Note: the PDK is modified. The flow below ran on ASAP7 with modified .lib files, in which the cells' delays, pin capacitances and power were randomly rescaled. The results are therefore not those of the original ASAP7. The other PDK files (.lef, .gds, wire RC) are unchanged.

File: src/rtl/da_lut_loader_if.sv
// Coefficient stream and LUT write port of the DA FIR LUT loader.
// master = coefficient source / LUT storage side, slave = loader side.
interface da_lut_loader_if #(
    parameter int unsigned OPSIZE = 12,
    parameter int unsigned TAPS   = 3,
    parameter int unsigned NSUB   = 2
);
    localparam int unsigned LUTW = OPSIZE + $clog2(TAPS);
    localparam int unsigned SELW = (NSUB > 1) ? $clog2(NSUB) : 1;

    logic              coef_valid;
    logic [OPSIZE-1:0] coef_data;
    logic              coef_ready;
    logic              lut_we;
    logic [SELW-1:0]   lut_sel;
    logic [TAPS-1:0]   lut_addr;
    logic [LUTW-1:0]   lut_wdata;

    modport master (
        output coef_valid, coef_data,
        input  coef_ready, lut_we, lut_sel, lut_addr, lut_wdata
    );

    modport slave (
        input  coef_valid, coef_data,
        output coef_ready, lut_we, lut_sel, lut_addr, lut_wdata
    );
endinterface

File: src/rtl/da_lut_loader.sv
// Loads FIR coefficients and writes every DA partial-sum LUT entry, one per cycle.
// Optional LUT_CHECKSUM_EN adds lut_csum, a running sum of all written entries.
module da_lut_loader #(
    parameter int unsigned OPSIZE = 12,
    parameter int unsigned TAPS   = 3,
    parameter int unsigned NSUB   = 2
) (
    input  logic              clk,
    input  logic              rst_n,
    input  logic              start,
    da_lut_loader_if.slave    bus,
    output logic              busy,
    output logic              done,
    output logic              lut_valid
`ifdef LUT_CHECKSUM_EN
    ,
    output logic [OPSIZE+$clog2(TAPS)+TAPS-1:0] lut_csum
`endif
);
    localparam int unsigned LUTW  = OPSIZE + $clog2(TAPS);
    localparam int unsigned SELW  = (NSUB > 1) ? $clog2(NSUB) : 1;
    localparam int unsigned NCOEF = NSUB * TAPS;
    localparam int unsigned KW    = (NCOEF > 1) ? $clog2(NCOEF) : 1;

    typedef enum logic [1:0] {StIdle, StLoad, StBuild, StDone} state_e;

    state_e                   state_q, state_d;
    logic signed [OPSIZE-1:0] coef_q [NCOEF];
    logic [KW-1:0]            k_q, k_d;
    logic [SELW-1:0]          sel_q, sel_d;
    logic [TAPS-1:0]          addr_q, addr_d;
    logic signed [LUTW-1:0]   wdata_q, wdata_d;
    logic                     lut_valid_q, lut_valid_d;
    logic                     hs, last_coef, last_entry;

    assign hs         = bus.coef_valid && (state_q == StLoad);
    assign last_coef  = (k_q == KW'(NCOEF - 1));
    assign last_entry = (sel_q == SELW'(NSUB - 1)) && (addr_q == '1);

    always_comb begin
        state_d     = state_q;
        k_d         = k_q;
        sel_d       = sel_q;
        addr_d      = addr_q;
        wdata_d     = wdata_q;
        lut_valid_d = lut_valid_q;
        unique case (state_q)
            StIdle: begin
                if (start) begin
                    state_d     = StLoad;
                    k_d         = '0;
                    lut_valid_d = 1'b0;
                end
            end
            StLoad: begin
                if (hs) begin
                    k_d = k_q + KW'(1);
                    // Address 0 is always zero, so the first write needs no coefficients.
                    if (last_coef) begin
                        state_d = StBuild;
                        sel_d   = '0;
                        addr_d  = '0;
                        wdata_d = '0;
                    end
                end
            end
            StBuild: begin
                if (last_entry) begin
                    state_d = StDone;
                end else begin
                    if (addr_q == '1) begin
                        sel_d  = sel_q + SELW'(1);
                        addr_d = '0;
                    end else begin
                        addr_d = addr_q + TAPS'(1);
                    end
                    wdata_d = '0;
                    for (int j = 0; j < int'(TAPS); j++) begin
                        if (addr_d[j]) begin
                            wdata_d = wdata_d + LUTW'(coef_q[KW'(int'(sel_d) * int'(TAPS) + j)]);
                        end
                    end
                end
            end
            StDone: begin
                state_d     = StIdle;
                lut_valid_d = 1'b1;
            end
            default: state_d = StIdle;
        endcase
    end

    always_ff @(posedge clk or negedge rst_n) begin
        if (!rst_n) begin
            state_q     <= StIdle;
            k_q         <= '0;
            sel_q       <= '0;
            addr_q      <= '0;
            wdata_q     <= '0;
            lut_valid_q <= 1'b0;
        end else begin
            state_q     <= state_d;
            k_q         <= k_d;
            sel_q       <= sel_d;
            addr_q      <= addr_d;
            wdata_q     <= wdata_d;
            lut_valid_q <= lut_valid_d;
        end
    end

    always_ff @(posedge clk or negedge rst_n) begin
        if (!rst_n) begin
            for (int i = 0; i < int'(NCOEF); i++) begin
                coef_q[i] <= '0;
            end
        end else if (hs) begin
            coef_q[k_q] <= bus.coef_data;
        end
    end

    assign bus.coef_ready = (state_q == StLoad);
    assign bus.lut_we     = (state_q == StBuild);
    assign bus.lut_sel    = sel_q;
    assign bus.lut_addr   = addr_q;
    assign bus.lut_wdata  = wdata_q;
    assign busy           = (state_q == StLoad) || (state_q == StBuild);
    assign done           = (state_q == StDone);
    assign lut_valid      = lut_valid_q;

`ifdef LUT_CHECKSUM_EN
    localparam int unsigned CSW = LUTW + TAPS;
    logic [CSW-1:0] csum_q;

    always_ff @(posedge clk or negedge rst_n) begin
        if (!rst_n) begin
            csum_q <= '0;
        end else if ((state_q == StIdle) && start) begin
            csum_q <= '0;
        end else if (state_q == StBuild) begin
            csum_q <= csum_q + CSW'(wdata_q);
        end
    end

    assign lut_csum = csum_q;
`endif
endmodule
File: src/flat_wrapper.sv
// flat-port wrapper written by rule: the top's interface ports become plain ports
module da_lut_loader_flat 
#(
    parameter int unsigned OPSIZE = 12,
    parameter int unsigned TAPS   = 3,
    parameter int unsigned NSUB   = 2
)
  (clk, rst_n, start, busy, done, lut_valid, bus_coef_valid, bus_coef_data, bus_coef_ready, bus_lut_we, bus_lut_sel, bus_lut_addr, bus_lut_wdata);
  da_lut_loader_if #(.OPSIZE(OPSIZE), .TAPS(TAPS), .NSUB(NSUB)) bus_i ();
  input  logic clk;
  input  logic rst_n;
  input  logic start;
  output logic busy;
  output logic done;
  output logic lut_valid;
  input wire logic [$bits(bus_i.coef_valid)-1:0] bus_coef_valid;
  input wire logic [$bits(bus_i.coef_data)-1:0] bus_coef_data;
  output wire logic [$bits(bus_i.coef_ready)-1:0] bus_coef_ready;
  output wire logic [$bits(bus_i.lut_we)-1:0] bus_lut_we;
  output wire logic [$bits(bus_i.lut_sel)-1:0] bus_lut_sel;
  output wire logic [$bits(bus_i.lut_addr)-1:0] bus_lut_addr;
  output wire logic [$bits(bus_i.lut_wdata)-1:0] bus_lut_wdata;
  assign bus_i.coef_valid = bus_coef_valid;
  assign bus_i.coef_data = bus_coef_data;
  assign bus_coef_ready = bus_i.coef_ready;
  assign bus_lut_we = bus_i.lut_we;
  assign bus_lut_sel = bus_i.lut_sel;
  assign bus_lut_addr = bus_i.lut_addr;
  assign bus_lut_wdata = bus_i.lut_wdata;
  da_lut_loader #(.OPSIZE(OPSIZE), .TAPS(TAPS), .NSUB(NSUB)) u_core (.clk(clk), .rst_n(rst_n), .start(start), .bus(bus_i), .busy(busy), .done(done), .lut_valid(lut_valid));
endmodule
File: config.mk
export PLATFORM = asap7
export DESIGN_NAME = da_lut_loader_flat
export DESIGN_NICKNAME = d
export VERILOG_FILES = /design/src/rtl/da_lut_loader_if.sv /design/src/rtl/da_lut_loader.sv /design/src/flat_wrapper.sv
export SDC_FILE = /design/constraint.sdc
export NUM_CORES = 1
export LEC_CHECK = 0
export ABC_CLOCK_PERIOD_IN_PS = 580
export BC_NLDM_LIB_FILES = /design/modified/asap7sc7p5t_AO_RVT_FF_nldm_211120.lib /design/modified/asap7sc7p5t_INVBUF_RVT_FF_nldm_220122.lib /design/modified/asap7sc7p5t_OA_RVT_FF_nldm_211120.lib /design/modified/asap7sc7p5t_SIMPLE_RVT_FF_nldm_211120.lib /design/modified/asap7sc7p5t_SEQ_RVT_FF_nldm_220123.lib
export BUFFER_PORTS_ARGS = -buffer_cell BUFx4_ASAP7_75t_R
export CAP_MARGIN = 10
export CORE_MARGIN = 1
export CORE_UTILIZATION = 40
export CORNER = BC
export CTS_CLUSTER_SIZE = 8
export DETAILED_ROUTE_END_ITERATION = 12
export PLACE_DENSITY = 0.57
export SYNTH_ARGS = -nofsm -noshare
export SYNTH_HDL_FRONTEND = slang
export SYNTH_SLANG_ARGS = --single-unit
File: constraint.sdc
# times in ps, capacitances in fF
create_clock -name clk -period 580 [get_ports clk]
set_input_delay 58 -clock clk [delete_from_list [all_inputs] [get_ports clk]]
set_output_delay 58 -clock clk [all_outputs]
set_load 2 [all_outputs]
File: asap7_excerpts/config.mk
# Excerpt of asap7/config.mk
# A value set with ?= is a default, which the design's own settings replace.
export DONT_USE_CELLS          = *x1p*_ASAP7* *xp*_ASAP7*
export DONT_USE_CELLS          += SDF* ICG*
export IO_PLACER_H             ?= M4
export IO_PLACER_V             ?= M5
export PLACE_DENSITY ?= 0.60
export MIN_ROUTING_LAYER       ?= M2
export MIN_CLK_ROUTING_LAYER   ?= M4
export MAX_ROUTING_LAYER       ?= M7
File: asap7_excerpts/tech.lef
# Excerpt of asap7/lef/asap7_tech_1x_201209.lef
LAYER M2
  TYPE ROUTING ;
  DIRECTION HORIZONTAL ;
  WIDTH 0.018 ;
  PITCH 0.045 0.036 ;
END M2
LAYER M3
  TYPE ROUTING ;
  DIRECTION VERTICAL ;
  PITCH 0.036 ;
  WIDTH 0.018 ;
END M3
LAYER M4
  TYPE ROUTING ;
  DIRECTION HORIZONTAL ;
  PITCH 0.048 ;
  WIDTH 0.024 ;
END M4
LAYER M5
  TYPE ROUTING ;
  DIRECTION VERTICAL ;
  PITCH 0.048 ;
  WIDTH 0.024 ;
END M5
LAYER M6
  TYPE ROUTING ;
  DIRECTION HORIZONTAL ;
  PITCH 0.064 ;
  WIDTH 0.032 ;
END M6
LAYER M7
  TYPE ROUTING ;
  DIRECTION VERTICAL ;
  PITCH 0.064 ;
  WIDTH 0.032 ;
  TYPE ROUTING ;
  DIRECTION VERTICAL ;
END M7
# Excerpt of asap7/lef/asap7sc7p5t_28_R_1x_220121a.lef
SITE asap7sc7p5t
  CLASS CORE ;
  SIZE 0.054 BY 0.270 ;
END asap7sc7p5t
File: asap7_excerpts/setRC.tcl
# Excerpt of asap7/setRC.tcl
# Resistance in kohm and capacitance in fF, per um of wire. Final timing uses extracted values instead.
set_layer_rc -layer M2 -resistance 4.62311E-02 -capacitance 1.84542E-01
set_layer_rc -layer M3 -resistance 3.63251E-02 -capacitance 1.53955E-01
set_layer_rc -layer M4 -resistance 2.03083E-02 -capacitance 1.89434E-01
set_layer_rc -layer M5 -resistance 1.93005E-02 -capacitance 1.71593E-01
set_layer_rc -layer M6 -resistance 1.18619E-02 -capacitance 1.76146E-01
set_layer_rc -layer M7 -resistance 1.25311E-02 -capacitance 1.47030E-01
set_wire_rc -signal -resistance 3.23151E-02 -capacitance 1.73323E-01
set_wire_rc -clock -resistance 5.13971E-02 -capacitance 1.44549E-01
File: asap7_excerpts/modified/cells.lib
/* modified .lib: these are not the original PDK's values */
/* Excerpt of the modified library that the flow read. Cells: for some kinds of gate, the type with
   the most instances after synthesis of the first run. Some cells of the worst setup path after
   synthesis of the first run are included. Some of that path's arcs have their delay table, with
   only the index points near the path's slews and loads. Where several tables fit an arc's edges,
   the slowest sets its delay; tables that set no delay on this path are left out. Further tables
   are examples, with their first few index points only. Units and nominal conditions, the same in
   each file, are given once. Everything else is left out. */
/* /design/modified/asap7sc7p5t_AO_RVT_FF_nldm_211120.lib (modified) */
library (asap7sc7p5t_AO_RVT_FF_nldm_211120) {
  delay_model : table_lookup;
  capacitive_load_unit (1,ff);
  leakage_power_unit : "1pW";
  time_unit : "1ps";
  voltage_unit : "1V";
  nom_voltage : 0.77;
  lu_table_template (delay_template_7x7_x1) {
    variable_1 : input_net_transition;
    variable_2 : total_output_net_capacitance;
  }
  cell (AO21x1_ASAP7_75t_R) {
    area : 0.08748;
    leakage_power () {
      value : 190.275;
    }
    pin (Y) {
      direction : output;
      function : "(A1 * A2) + (B)";
      timing () {
        related_pin : "A2";
        timing_sense : positive_unate;
        timing_type : combinational;
        cell_fall (delay_template_7x7_x1) {
          index_1 ("5, 10");
          index_2 ("0.72, 1.44");
          values ( \
            "10.1404, 11.7683", \
            "11.1711, 12.7928" \
          );
        }
      }
    }
    pin (A1) {
      direction : input;
      capacitance : 0.620008;
      rise_capacitance : 0.620008;
      fall_capacitance : 0.611597;
    }
    pin (A2) {
      direction : input;
      capacitance : 0.634173;
      rise_capacitance : 0.634173;
      fall_capacitance : 0.634001;
    }
    pin (B) {
      direction : input;
      capacitance : 0.634463;
      rise_capacitance : 0.626818;
      fall_capacitance : 0.634463;
    }
  }
}
/* /design/modified/asap7sc7p5t_INVBUF_RVT_FF_nldm_220122.lib (modified) */
library (asap7sc7p5t_INVBUF_RVT_FF_nldm_211120) {
  lu_table_template (delay_template_7x7_x1) {
    variable_1 : input_net_transition;
    variable_2 : total_output_net_capacitance;
  }
  cell (BUFx2_ASAP7_75t_R) {
    area : 0.0729;
    leakage_power () {
      value : 120.03;
    }
    pin (Y) {
      direction : output;
      function : "A";
      timing () {
        related_pin : "A";
        timing_sense : positive_unate;
        timing_type : combinational;
        cell_fall (delay_template_7x7_x1) {
          index_1 ("40, 80");
          index_2 ("5.76, 11.52, 23.04");
          values ( \
            "28.5978, 35.4463, 48.66", \
            "35.372, 42.4102, 55.5888" \
          );
        }
      }
    }
    pin (A) {
      direction : input;
      capacitance : 0.54819;
      rise_capacitance : 0.54819;
      fall_capacitance : 0.547871;
    }
  }
  cell (INVx1_ASAP7_75t_R) {
    area : 0.04374;
    leakage_power () {
      value : 56.426;
    }
    pin (Y) {
      direction : output;
      function : "!A";
      timing () {
        related_pin : "A";
        timing_sense : negative_unate;
        timing_type : combinational;
        cell_fall (delay_template_7x7_x1) {
          index_1 ("10, 20, 40");
          index_2 ("0.72, 1.44, 2.88");
          values ( \
            "5.08297, 6.82557, 9.77794", \
            "6.3996, 8.73777, 12.3487", \
            "8.04188, 11.1944, 16.0771" \
          );
        }
      }
    }
    pin (A) {
      direction : input;
      capacitance : 0.615344;
      rise_capacitance : 0.61531;
      fall_capacitance : 0.615344;
    }
  }
}
/* /design/modified/asap7sc7p5t_OA_RVT_FF_nldm_211120.lib (modified) */
library (asap7sc7p5t_OA_RVT_FF_nldm_211120) {
  lu_table_template (delay_template_7x7_x1) {
    variable_1 : input_net_transition;
    variable_2 : total_output_net_capacitance;
  }
  power_lut_template (power_template_7x7_x1) {
    variable_1 : input_transition_time;
    variable_2 : total_output_net_capacitance;
  }
  cell (OA21x2_ASAP7_75t_R) {
    area : 0.10206;
    leakage_power () {
      value : 264.016;
    }
    pin (Y) {
      direction : output;
      function : "(A1 * B) + (A2 * B)";
      timing () {
        related_pin : "A1";
        timing_sense : positive_unate;
        timing_type : combinational;
        cell_fall (delay_template_7x7_x1) {
          index_1 ("5, 10");
          index_2 ("1.44, 2.88");
          values ( \
            "20.8962, 23.9535", \
            "22.2084, 25.2594" \
          );
        }
      }
      internal_power () {
        related_pin : "B";
        when : "(!A1 * A2)";
        rise_power (power_template_7x7_x1) {
          index_1 ("5, 10");
          index_2 ("1.44, 2.88");
          values ( \
            "0.196779, 0.205885", \
            "0.191432, 0.199934" \
          );
        }
      }
    }
    pin (A1) {
      direction : input;
      capacitance : 0.599806;
      rise_capacitance : 0.591816;
      fall_capacitance : 0.599806;
    }
    pin (A2) {
      direction : input;
      capacitance : 0.629035;
      rise_capacitance : 0.629035;
      fall_capacitance : 0.628968;
    }
    pin (B) {
      direction : input;
      capacitance : 0.617231;
      rise_capacitance : 0.617231;
      fall_capacitance : 0.610374;
    }
  }
}
/* /design/modified/asap7sc7p5t_SIMPLE_RVT_FF_nldm_211120.lib (modified) */
library (asap7sc7p5t_SIMPLE_RVT_FF_nldm_250407) {
  lu_table_template (delay_template_7x7) {
    variable_1 : input_net_transition;
    variable_2 : total_output_net_capacitance;
  }
  power_lut_template (power_template_7x7) {
    variable_1 : input_transition_time;
    variable_2 : total_output_net_capacitance;
  }
  cell (AND2x2_ASAP7_75t_R) {
    area : 0.08748;
    cell_leakage_power : 106.012;
    leakage_power () {
      value : 106.012;
    }
    pin (Y) {
      direction : output;
      function : "(A * B)";
    }
    pin (A) {
      direction : input;
      capacitance : 0.429801;
      rise_capacitance : 0.429801;
      fall_capacitance : 0.421219;
    }
    pin (B) {
      direction : input;
      capacitance : 0.438528;
      rise_capacitance : 0.437866;
      fall_capacitance : 0.438528;
    }
  }
  cell (AND3x1_ASAP7_75t_R) {
    area : 0.08748;
    pin (Y) {
      direction : output;
      function : "(A * B * C)";
      timing () {
        related_pin : "A";
        timing_sense : positive_unate;
        timing_type : combinational;
        cell_fall (delay_template_7x7) {
          index_1 ("5, 10, 20");
          index_2 ("0.72, 1.44, 2.88");
          values ( \
            "7.80087, 9.25756, 11.9087", \
            "9.01945, 10.4756, 13.1395", \
            "10.8503, 12.3595, 15.0688" \
          );
        }
      }
    }
    pin (A) {
      direction : input;
      capacitance : 0.496525;
      rise_capacitance : 0.495841;
      fall_capacitance : 0.496525;
    }
    pin (B) {
      direction : input;
      capacitance : 0.46546;
      rise_capacitance : 0.46546;
      fall_capacitance : 0.45697;
    }
    pin (C) {
      direction : input;
      capacitance : 0.490517;
      rise_capacitance : 0.490517;
      fall_capacitance : 0.481443;
    }
  }
  cell (FAx1_ASAP7_75t_R) {
    area : 0.20412;
    pin (CON) {
      direction : output;
      function : "(!A * !B) + (!A * !CI) + (!B * !CI)";
      timing () {
        related_pin : "CI";
        timing_sense : negative_unate;
        timing_type : combinational;
        when : "(A * !B)";
        cell_fall (delay_template_7x7) {
          index_1 ("10, 20, 40");
          index_2 ("0.72, 1.44");
          values ( \
            "9.32895, 11.6269", \
            "11.5089, 13.8794", \
            "14.4426, 17.5675" \
          );
        }
      }
    }
    pin (SN) {
      direction : output;
      function : "(A * B * !CI) + (A * !B * CI) + (!A * B * CI) + (!A * !B * !CI)";
    }
    pin (A) {
      direction : input;
      capacitance : 1.369;
      rise_capacitance : 1.369;
      fall_capacitance : 1.36774;
    }
    pin (B) {
      direction : input;
      capacitance : 1.50213;
      rise_capacitance : 1.49994;
      fall_capacitance : 1.50213;
    }
    pin (CI) {
      direction : input;
      capacitance : 1.10636;
      rise_capacitance : 1.10486;
      fall_capacitance : 1.10636;
    }
  }
  cell (MAJx2_ASAP7_75t_R) {
    area : 0.13122;
    cell_leakage_power : 170.774;
    leakage_power () {
      value : 170.774;
    }
    pin (Y) {
      direction : output;
      function : "(A * B) + (A * C) + (B * C)";
    }
    pin (A) {
      direction : input;
      capacitance : 0.44226;
      rise_capacitance : 0.44226;
      fall_capacitance : 0.442055;
    }
    pin (B) {
      direction : input;
      capacitance : 0.837969;
      rise_capacitance : 0.830565;
      fall_capacitance : 0.837969;
    }
    pin (C) {
      direction : input;
      capacitance : 0.72163;
      rise_capacitance : 0.719922;
      fall_capacitance : 0.72163;
    }
  }
  cell (NAND2x1_ASAP7_75t_R) {
    area : 0.08748;
    cell_leakage_power : 152.618;
    leakage_power () {
      value : 152.618;
    }
    pin (Y) {
      direction : output;
      function : "(!A) + (!B)";
      internal_power () {
        related_pin : "B";
        rise_power (power_template_7x7) {
          index_1 ("5, 10, 20");
          index_2 ("0.72, 1.44, 2.88");
          values ( \
            "0.191654, 0.20954, 0.225905", \
            "0.1748, 0.190318, 0.208367", \
            "0.168841, 0.178125, 0.190579" \
          );
        }
      }
    }
    pin (A) {
      direction : input;
      capacitance : 0.787655;
      rise_capacitance : 0.787655;
      fall_capacitance : 0.763076;
    }
    pin (B) {
      direction : input;
      capacitance : 0.788801;
      rise_capacitance : 0.787626;
      fall_capacitance : 0.788801;
    }
  }
  cell (NAND2x2_ASAP7_75t_R) {
    area : 0.1458;
    pin (Y) {
      direction : output;
      function : "(!A) + (!B)";
      timing () {
        related_pin : "B";
        timing_sense : negative_unate;
        timing_type : combinational;
        cell_rise (delay_template_7x7) {
          index_1 ("5, 10");
          index_2 ("1.44, 2.88");
          values ( \
            "5.20089, 6.92284", \
            "6.49684, 8.23436" \
          );
        }
      }
    }
    pin (A) {
      direction : input;
      capacitance : 1.53234;
      rise_capacitance : 1.53234;
      fall_capacitance : 1.48642;
    }
    pin (B) {
      direction : input;
      capacitance : 1.62188;
      rise_capacitance : 1.6191;
      fall_capacitance : 1.62188;
    }
  }
  cell (NOR2x1_ASAP7_75t_R) {
    area : 0.08748;
    cell_leakage_power : 88.076;
    leakage_power () {
      value : 88.076;
    }
    pin (Y) {
      direction : output;
      function : "(!A * !B)";
      timing () {
        related_pin : "A";
        timing_sense : negative_unate;
        timing_type : combinational;
        cell_rise (delay_template_7x7) {
          index_1 ("5, 10");
          index_2 ("0.72, 1.44");
          values ( \
            "9.33562, 11.9348", \
            "11.0125, 13.6947" \
          );
        }
      }
    }
    pin (A) {
      direction : input;
      capacitance : 0.926024;
      rise_capacitance : 0.894838;
      fall_capacitance : 0.926024;
    }
    pin (B) {
      direction : input;
      capacitance : 0.938561;
      rise_capacitance : 0.938561;
      fall_capacitance : 0.936895;
    }
  }
  cell (OR3x1_ASAP7_75t_R) {
    area : 0.08748;
    cell_leakage_power : 131.052;
    leakage_power () {
      value : 131.052;
    }
    pin (Y) {
      direction : output;
      function : "(A) + (B) + (C)";
    }
    pin (A) {
      direction : input;
      capacitance : 0.640621;
      rise_capacitance : 0.640621;
      fall_capacitance : 0.639418;
    }
    pin (B) {
      direction : input;
      capacitance : 0.600923;
      rise_capacitance : 0.589431;
      fall_capacitance : 0.600923;
    }
    pin (C) {
      direction : input;
      capacitance : 0.633343;
      rise_capacitance : 0.6205;
      fall_capacitance : 0.633343;
    }
  }
  cell (OR5x1_ASAP7_75t_R) {
    area : 0.11664;
    pin (Y) {
      direction : output;
      function : "(A) + (B) + (C) + (D) + (E)";
      timing () {
        related_pin : "D";
        timing_sense : positive_unate;
        timing_type : combinational;
        cell_fall (delay_template_7x7) {
          index_1 ("5, 10, 20");
          index_2 ("0.72, 1.44");
          values ( \
            "23.5717, 25.9846", \
            "24.2811, 26.6953", \
            "25.5376, 27.9517" \
          );
        }
      }
    }
    pin (A) {
      direction : input;
      capacitance : 0.555993;
      rise_capacitance : 0.555993;
      fall_capacitance : 0.554127;
    }
    pin (B) {
      direction : input;
      capacitance : 0.512028;
      rise_capacitance : 0.500862;
      fall_capacitance : 0.512028;
    }
    pin (C) {
      direction : input;
      capacitance : 0.510065;
      rise_capacitance : 0.498356;
      fall_capacitance : 0.510065;
    }
    pin (D) {
      direction : input;
      capacitance : 0.510462;
      rise_capacitance : 0.497845;
      fall_capacitance : 0.510462;
    }
    pin (E) {
      direction : input;
      capacitance : 0.550416;
      rise_capacitance : 0.536995;
      fall_capacitance : 0.550416;
    }
  }
  cell (TIEHIx1_ASAP7_75t_R) {
    area : 0.04374;
    cell_leakage_power : 1.16754;
    leakage_power () {
      value : 1.16754;
    }
    pin (H) {
      direction : output;
      function : "1";
    }
  }
  cell (XNOR2x2_ASAP7_75t_R) {
    area : 0.16038;
    cell_leakage_power : 219.198;
    leakage_power () {
      value : 219.198;
    }
    pin (Y) {
      direction : output;
      function : "(A * B) + (!A * !B)";
      timing () {
        related_pin : "A";
        timing_sense : non_unate;
        timing_type : combinational;
        cell_rise (delay_template_7x7) {
          index_1 ("5, 10");
          index_2 ("1.44, 2.88");
          values ( \
            "16.5882, 18.4022", \
            "17.5126, 19.3308" \
          );
        }
      }
    }
    pin (A) {
      direction : input;
      capacitance : 1.02813;
      rise_capacitance : 1.02204;
      fall_capacitance : 1.02813;
    }
    pin (B) {
      direction : input;
      capacitance : 0.963623;
      rise_capacitance : 0.963623;
      fall_capacitance : 0.872306;
    }
  }
}
/* /design/modified/asap7sc7p5t_SEQ_RVT_FF_nldm_220123.lib (modified) */
library (asap7sc7p5t_SEQ_RVT_FF_nldm_220123) {
  lu_table_template (delay_template_7x7) {
    variable_1 : input_net_transition;
    variable_2 : total_output_net_capacitance;
  }
  power_lut_template (passive_power_template_7x1) {
    variable_1 : input_transition_time;
  }
  cell (DFFASRHQNx1_ASAP7_75t_R) {
    area : 0.37908;
    leakage_power () {
      value : 234.525;
    }
    pin (QN) {
      direction : output;
      function : "IQN";
      timing () {
        related_pin : "CLK";
        timing_sense : non_unate;
        timing_type : rising_edge;
        cell_fall (delay_template_7x7) {
          index_1 ("5, 10");
          index_2 ("1.44, 2.88, 5.76");
          values ( \
            "52.9773, 61.2511, 73.8708", \
            "54.991, 63.2658, 75.8816" \
          );
        }
      }
    }
    pin (CLK) {
      direction : input;
      capacitance : 0.342143;
      rise_capacitance : 0.342143;
      fall_capacitance : 0.342011;
      internal_power () {
        when : "(!D * !RESETN * !SETN * !QN)";
        rise_power (passive_power_template_7x1) {
          index_1 ("5, 10");
          values ( \
            "0.411435, 0.405482" \
          );
        }
      }
    }
    pin (D) {
      direction : input;
      capacitance : 0.423932;
      rise_capacitance : 0.423932;
      fall_capacitance : 0.421947;
    }
    pin (RESETN) {
      direction : input;
      capacitance : 0.545978;
      rise_capacitance : 0.545978;
      fall_capacitance : 0.544206;
    }
    pin (SETN) {
      direction : input;
      capacitance : 0.791833;
      rise_capacitance : 0.790235;
      fall_capacitance : 0.791833;
    }
    ff (IQN,IQNN) {
      clear : "!SETN";
      clocked_on : "CLK";
      next_state : "!D";
      preset : "!RESETN";
    }
  }
}
# results with the modified .lib
# The excerpt's cells in the synthesized netlist of the first run

Cells by type:

| cell             | number | area of all instances (sq um) |
|---|---|---|
| DFFASRHQNx1      | 96     | 36.392 |
| NAND2x1          | 92     | 8.048 |
| OA21x2           | 82     | 8.369 |
| INVx1            | 65     | 2.843 |
| AND2x2           | 48     | 4.199 |
| AO21x1           | 47     | 4.112 |
| BUFx2            | 38     | 2.770 |
| NOR2x1           | 23     | 2.012 |
| OR3x1            | 16     | 1.400 |
| XNOR2x2          | 14     | 2.245 |
| AND3x1           | 14     | 1.225 |
| MAJx2            | 11     | 1.443 |
| FAx1             | 8      | 1.633 |
| OR5x1            | 5      | 0.583 |
| NAND2x2          | 1      | 0.146 |
| TIEHIx1          | 1      | 0.044 |
| other types (27) | 168    | 23.503 |
| total            | 729    | 100.966 |

# Worst setup path after synthesis of the first run, arc by arc

OpenSTA, ideal clock, no wires.

Kind: reg-to-reg
Clock arrival at the launching flip-flop: 0.0 ps

Arc by arc:

| cell        | pins      | edge in and out | input transition (ps) | output load (fF) | arc delay (ps) |
|---|---|---|---|---|---|
| DFFASRHQNx1 | CLK -> QN | rise -> fall    | 0.0                   | 3.99             | 64.1 |
| BUFx2       | A -> Y    | fall -> fall    | 42.0                  | 5.96             | 29.2 |
| OR4x1       | C -> Y    | fall -> fall    | 18.3                  | 4.89             | 30.8 |
| AND2x2      | B -> Y    | fall -> fall    | 22.9                  | 0.43             | 13.6 |
| AO22x1      | B1 -> Y   | fall -> fall    | 4.0                   | 1.45             | 15.0 |
| INVx1       | A -> Y    | fall -> rise    | 8.8                   | 2.33             | 9.2 |
| FAx1        | B -> CON  | rise -> fall    | 13.8                  | 1.64             | 13.9 |
| FAx1        | CON -> SN | fall -> rise    | 19.5                  | 0.62             | 9.2 |
| INVx1       | A -> Y    | rise -> fall    | 17.8                  | 1.05             | 7.1 |
| AO21x1      | A2 -> Y   | fall -> fall    | 8.4                   | 0.43             | 10.2 |
| AO22x1      | B1 -> Y   | fall -> fall    | 4.7                   | 2.06             | 16.4 |
| FAx1        | B -> CON  | fall -> rise    | 10.9                  | 1.10             | 14.0 |
| FAx1        | CI -> CON | rise -> fall    | 22.2                  | 1.11             | 13.1 |
| FAx1        | CI -> CON | fall -> rise    | 17.6                  | 0.62             | 12.5 |
| INVx1       | A -> Y    | rise -> fall    | 19.3                  | 1.75             | 9.4 |
| FAx1        | CI -> CON | fall -> rise    | 11.4                  | 1.72             | 15.5 |
| INVx1       | A -> Y    | rise -> fall    | 27.8                  | 0.50             | 6.2 |
| AND3x1      | A -> Y    | fall -> fall    | 7.5                   | 0.60             | 8.2 |
| OA21x2      | A1 -> Y   | fall -> fall    | 4.3                   | 1.54             | 20.9 |
| AO32x1      | A3 -> Y   | fall -> fall    | 10.3                  | 1.45             | 19.2 |
| OA211x2     | C -> Y    | fall -> fall    | 9.1                   | 1.70             | 35.6 |
| OR5x1       | D -> Y    | fall -> fall    | 14.7                  | 0.44             | 23.9 |
| AND2x2      | B -> Y    | fall -> fall    | 7.4                   | 1.62             | 11.4 |
| NAND2x2     | B -> Y    | fall -> rise    | 5.9                   | 0.42             | 4.2 |

Data arrival time: 412.9 ps
Required time: 560.8 ps
Setup slack: 147.9 ps

# results with the modified .lib
==> flow_summary.json, run 1 <==
{
  "synth_top_area_cell": "DFFASRHQNx1",
  "hp-class": "input port to asynchronous set/reset pin",
  "final_layout_size_suffix_gt1_share_pct": 33.5,
  "critPathMaxStageDelay_ps": 103,
  "fin_nets": 856,
  "synth.distinct_cells": 43,
  "drc": 0,
  "cts_num_sinks": 96,
  "slew_violations": 0,
  "cts_buffers": 9,
  "skew_ps": 4.71,
  "path_cells": "NOR2x2 > AO32x1 > OR3x1 > INVx1 > FAx1 > INVx1 > AO21x1 > AO22x1 > FAx1 > FAx1 > FAx1 > INVx1 > FAx1 > INVx1 > AND3x1 > OA21x2 > AO32x1 > OA211x2 > OR5x1 > AND2x2 > NAND2x2",
  "die_y_um": 17.9,
  "drt_iter0_drc": 169,
  "wl_per_cell_um": 2.45,
  "start_util_pct": 40.7,
  "hpwl_um": 1730,
  "core_sq_um": 248,
  "clkSlewWorstSetupHoldPaths_ps": 19,
  "viasPerCell": 7.68,
  "die_w_um": 17.9,
  "drv_cap": 0,
  "grt_remaining_overflow": 0,
  "ant_nets": 0,
  "clockBufferDepth": 2,
  "ys_ff_latch": 96,
  "crit_path_max_fanout": 16,
  "dr.pass1.iters": 4,
  "first_global_vias": 6341,
  "syn_to_final_growth_pct": 10.1,
  "fin_hold_ws_ps": 7.18,
  "dieArea_sq_um": 320,
  "cts_setup_buffers": 0,
  "syn_area_per_cell_sq_um": 0.138,
  "synth_area_leaders": "DFFASRHQNx1 36%, OA21x2 8.3%, NAND2x1 8.0%",
  "grt_max_degree": 97,
  "final.setup.tns_ps": 0,
  "port-buffer-count": 38,
  "grt.busiest_layer": "M2",
  "ys_seq_area_share_pct": 36.0,
  "rsz0062_at_grt": "false",
  "crit_required_ps": 612,
  "crit_top_cell": "FAx1",
  "async_reset_ff_share_pct": 100,
  "fin_util_pct": 44.9,
  "ys_warn_count": 1,
  "final_cell_mix": "96 x DFFASRHQNx1, 96 x TIEHIx1, 92 x NAND2x1",
  "drt-total-wl_um": 2330,
  "htree_levels": 3,
  "end_kind": "register",
  "cp_slowest_cell": "DFFASRHQNx1",
  "status": "complete, no violations",
  "ys.flop_type": "DFFASRHQNx1",
  "tightest_slew_ps": 229,
  "grt_use_m4_pct": 2.08,
  "place_congestion": 0.582,
  "clock.fmax_mhz": 1990,
  "rows": 58,
  "track_usage_pct": 8.82,
  "route.m4.wl_um": 202,
  "m3_usage_pct": 17.3,
  "drt-m2-wl_um": 977,
  "num_vias": 7319,
  "start_kind": "register",
  "routed-wl-m3_um": 1130,
  "netlist_area_sq_um": 101,
  "netlist.area_leader.share_pct": 36.0,
  "path_buf_inv": 4,
  "setup_viol": 0,
  "slew_headroom_pct": 28.3,
  "cts_tree": "done",
  "worstPathArrival_ps": 534,
  "crit_family": "compound AO/OA/AOI/OAI gates",
  "synthCells": 729,
  "ios": 39,
  "postCtsHoldBufs": 0,
  "layout_min_cycle_time_ps": 501,
  "grt_use_m2_pct": 22.5,
  "grt_pass1_wl_um": 3600,
  "period_share_pct": 86.4,
  "antennaDiodeCount": 0,
  "cts_resized": 0,
  "root_buffer": "BUFx4",
  "insertion_delay_ps": 49,
  "crit_type": "register to register",
  "hold_viol_final": 0
}
-- per-stage QoR --
stage                     instances  worst slack (ps)  area, sq um
after floorplan                 824               148          105
after global placement          937              87.9          109
after detailed placement        937              80.9          109
after CTS                       953              77.9          111
after global routing            953              56.3          111
final                           953              78.6          111
-- cell type report --
type | instances | area [sq um]
clock inverters | 3 | 0.292
clock buffers | 13 | 1.85
inverters | 65 | 2.84
fillers | 1273 | 137
multi-input cells | 522 | 58.0
well taps | 116 | 3.38
flip-flops and latches | 96 | 36.4
repair buffers | 42 | 4.23
tie cells | 96 | 4.20
-- routing by layer --
metal / vias up / share of wire [%]
M1: 2642 / -
M2: 4206 / 42
M3: 437 / 48
M4: 34 / 8.7
M5: 0 / 1.2
M6: 0 / 0
M7: - / 0
-- cell families after synthesis --
group	count (synthesis)	share of synthesized area, %
simple gates	242	22.2
buf+inv	110	6.45
compound gates	241	29.1
xor+xnor	20	3.18
fa+ha+maj	19	3.05
flops	96	36.0
other cells	1	0.0433
-- synthesized netlist by cell type, types with 2 or more instances --
cell type / number
AND2x2: 48
AND3x1: 14
AND4x1: 9
AND5x1: 3
AO211x2: 13
AO21x1: 47
AO221x1: 9
AO222x2: 6
AO22x1: 5
AO32x1: 11
AOI211x1: 13
AOI21x1: 13
AOI221x1: 2
AOI22x1: 4
BUFx2: 38
BUFx4f: 2
BUFx6f: 4
DFFASRHQNx1: 96
FAx1: 8
INVx1: 65
MAJx2: 11
NAND2x1: 92
NAND3x1: 4
NOR2x1: 23
NOR2x2: 2
NOR3x1: 4
OA211x2: 14
OA21x2: 82
OA22x2: 5
OA31x2: 2
OAI21x1: 12
OR2x2: 15
OR3x1: 16
OR4x1: 6
OR5x1: 5
XNOR2x2: 14
XOR2x2: 6
-- worst paths after layout --
check | startpoint | to | slack (ps) | cells after the start
worst max-delay path | u_core.bus.lut_addr[0]$_DFFE_PN0P_ | u_core.bus.lut_wdata[11]$_DFFE_PN0P_ | 79 | 21
min in group clk | start | u_core.lut_valid$_DFFE_PN0P_ | 21 | 3
max in group asynchronous | rst_n | u_core.coef_q[5]$_DFFE_PN0P_ | 497 | 1
worst max register to register | u_core.bus.lut_addr[0]$_DFFE_PN0P_ | u_core.bus.lut_wdata[11]$_DFFE_PN0P_ | 79 | 21
worst min-delay path | rst_n | u_core.bus.lut_wdata[13]$_DFFE_PN0P_ | 7 | 1
worst min register to register | u_core.lut_valid$_DFFE_PN0P_ | u_core.lut_valid$_DFFE_PN0P_ | 50 | 1
-- sequential cells by signal, summed over array words and instances (netlist names) --
name and count:
u_core.bus.lut_addr 3, u_core.bus.lut_sel 1, u_core.state_q 2, u_core.bus.lut_wdata 14, u_core.coef_q 72, u_core.lut_valid 1, u_core.k_q 3
Power of run 1 is not shown: default switching activity piles up to over one toggle a cycle in this logic, so the estimate is an artifact.
==> run 2: changes to the inputs <==
--- a/config.mk
+++ b/config.mk
@@ -9,12 +9,16 @@
 export BC_NLDM_LIB_FILES = /design/modified/asap7sc7p5t_AO_RVT_FF_nldm_211120.lib /design/modified/asap7sc7p5t_INVBUF_RVT_FF_nldm_220122.lib /design/modified/asap7sc7p5t_OA_RVT_FF_nldm_211120.lib /design/modified/asap7sc7p5t_SIMPLE_RVT_FF_nldm_211120.lib /design/modified/asap7sc7p5t_SEQ_RVT_FF_nldm_220123.lib
 export BUFFER_PORTS_ARGS = -buffer_cell BUFx4_ASAP7_75t_R
 export CAP_MARGIN = 10
+export CELL_PAD_IN_SITES_DETAIL_PLACEMENT = 2
+export CELL_PAD_IN_SITES_GLOBAL_PLACEMENT = 2
 export CORE_MARGIN = 1
 export CORE_UTILIZATION = 40
 export CORNER = BC
 export CTS_CLUSTER_SIZE = 8
 export DETAILED_ROUTE_END_ITERATION = 12
-export PLACE_DENSITY = 0.57
+export PLACE_DENSITY = 0.77
+export REMOVE_ABC_BUFFERS = 1
+export SLEW_MARGIN = 20
 export SYNTH_ARGS = -nofsm -noshare
 export SYNTH_HDL_FRONTEND = slang
 export SYNTH_SLANG_ARGS = --single-unit
# results with the modified .lib
==> run 2 against run 1 <==
Against the previous run:
- setup slack improved by 0.079 ps
- critical path depth is the same
- non-clock buffer count is 3 higher
- global-route usage is 0.71 points higher
- critical path type unchanged
- critical endpoint unchanged
==> flow_summary.json, run 2 (synthesis results as in run 1) <==
{
  "start_util_pct": 40.7,
  "crit_type": "register to register",
  "cts_resized": 0,
  "grt_pass1_wl_um": 3880,
  "hp-class": "input port to asynchronous set/reset pin",
  "ff2ff_path_depth": 21,
  "final_cell_mix": "96 x DFFASRHQNx1, 96 x TIEHIx1, 92 x NAND2x1",
  "drt_iter0_drc": 107,
  "port-buffer-count": 38,
  "crit_path_max_fanout": 12,
  "regToRegEndpoint": "u_core.bus.lut_wdata[11]$_DFFE_PN0P_",
  "fin_area_sq_um": 111,
  "num-fill-cells": 1589,
  "hpwl_um": 1890,
  "dieArea_sq_um": 320,
  "layout_min_cycle_time_ps": 501,
  "num_vias": 7313,
  "slew_violations": 0,
  "dp_cells": 940,
  "seqCellArea_sq_um": 36.4,
  "start_kind": "register",
  "rows": 58,
  "skew_ps": 4.51,
  "fin_util_pct": 44.8,
  "first_global_vias": 7106,
  "drv_cap": 0,
  "antennaDiodeCount": 0,
  "clkSlewWorstSetupHoldPaths_ps": 19,
  "status": "complete, no violations",
  "period_share_pct": 86.4,
  "die_w_um": 17.9,
  "fin_nets": 859,
  "viasPerCell": 7.65,
  "slew_headroom_pct": 46.1,
  "ant_nets": 0,
  "final_layout_size_suffix_gt1_share_pct": 33.7,
  "rsz0062_at_grt": "false",
  "cts_setup_buffers": 0,
  "track_usage_pct": 9.53,
  "worstPathArrival_ps": 533,
  "largest_reg_flops": 72,
  "drc": 0,
  "multi_input_area_sq_um": 58.0,
  "grt_max_degree": 97,
  "r2r-start": "u_core.bus.lut_addr[1]$_DFFE_PN0P_",
  "place_congestion": 0.584,
  "cts_buffers": 9,
  "syn_to_final_growth_pct": 9.86,
  "postCtsHoldBufs": 0,
  "cts_tree": "done",
  "r2r_slack_ps": 79,
  "clockBufferDepth": 2,
  "crit_required_ps": 611,
  "wl_per_cell_um": 2.63,
  "root_buffer": "BUFx4",
  "drt-total-wl_um": 2510,
  "die_y_um": 17.9,
  "final.setup.tns_ps": 0,
  "htree_levels": 3,
  "cts_num_sinks": 96,
  "insertion_delay_ps": 50,
  "core_sq_um": 248,
  "place_area_sq_um": 109,
  "setup_viol": 0,
  "largest_register": "u_core.coef_q",
  "final_cells": 956,
  "dr.pass1.iters": 4,
  "clock.fmax_mhz": 1990,
  "tightest_slew_ps": 173,
  "grt_remaining_overflow": 0,
  "ios": 39,
  "end_kind": "register",
  "hold_viol_final": 0
}
==> run 2: stage by stage <==
step	hold slack [ps]	setup slack, ps
2_1_floorplan	35.9	23.3
3_3_place_gp	48.6	92.5
3_5_place_dp	49.4	84.4
4_1_cts	18.1	81.0
5_1_grt	16.3	61.3
6_report	16.9	78.7
==> run 2: critical path, stage by stage (launching register included) <==
cell	delay [ps]
DFFASRHQNx1	99
OA31x2	64
AO21x1	27
AO22x1	21
INVx1	10
FAx1	19
INVx1	8
AO21x1	11
AO22x1	17
FAx1	15
FAx1	14
FAx1	15
INVx1	11
FAx1	17
INVx1	7
AND3x1	9
OA21x2	21
AO32x1	20
OA211x2	37
OR5x1	25
AND2x2	12
NAND2x2	5
==> run 2: layout make-up <==
cell class                      count  share of cell area, %
Clock inverter                      6                  0.513
Tap cell                          116                   3.05
Timing Repair Buffer               45                   4.05
Multi-Input combinational cell    522                   52.3
Tie cell                           96                   3.79
Clock buffer                       10                  0.933
Inverter                           65                   2.56
Sequential cell                    96                   32.8
==> run 2: routing by layer <==
layer,global-route usage (%),wire (um)
M7,0,0
M6,0,0
M5,1.70,38
M4,1.90,155
M3,19.6,1260
M2,23.2,1060
==> run 2: worst max-delay path by stage <==
stage                                             startpoint                                   end  cells past startpoint
after floorplan               u_core.bus.lut_sel$_DFFE_PN0P_  u_core.bus.lut_wdata[11]$_DFFE_PN0P_                     21
after global placement    u_core.bus.lut_addr[1]$_DFFE_PN0P_  u_core.bus.lut_wdata[11]$_DFFE_PN0P_                     21
after detailed placement  u_core.bus.lut_addr[1]$_DFFE_PN0P_  u_core.bus.lut_wdata[11]$_DFFE_PN0P_                     21
after CTS                 u_core.bus.lut_addr[1]$_DFFE_PN0P_  u_core.bus.lut_wdata[11]$_DFFE_PN0P_                     21
after global routing      u_core.bus.lut_addr[1]$_DFFE_PN0P_  u_core.bus.lut_wdata[11]$_DFFE_PN0P_                     21
final                     u_core.bus.lut_addr[1]$_DFFE_PN0P_  u_core.bus.lut_wdata[11]$_DFFE_PN0P_                     21
Power of run 2 is left out for the same reason.
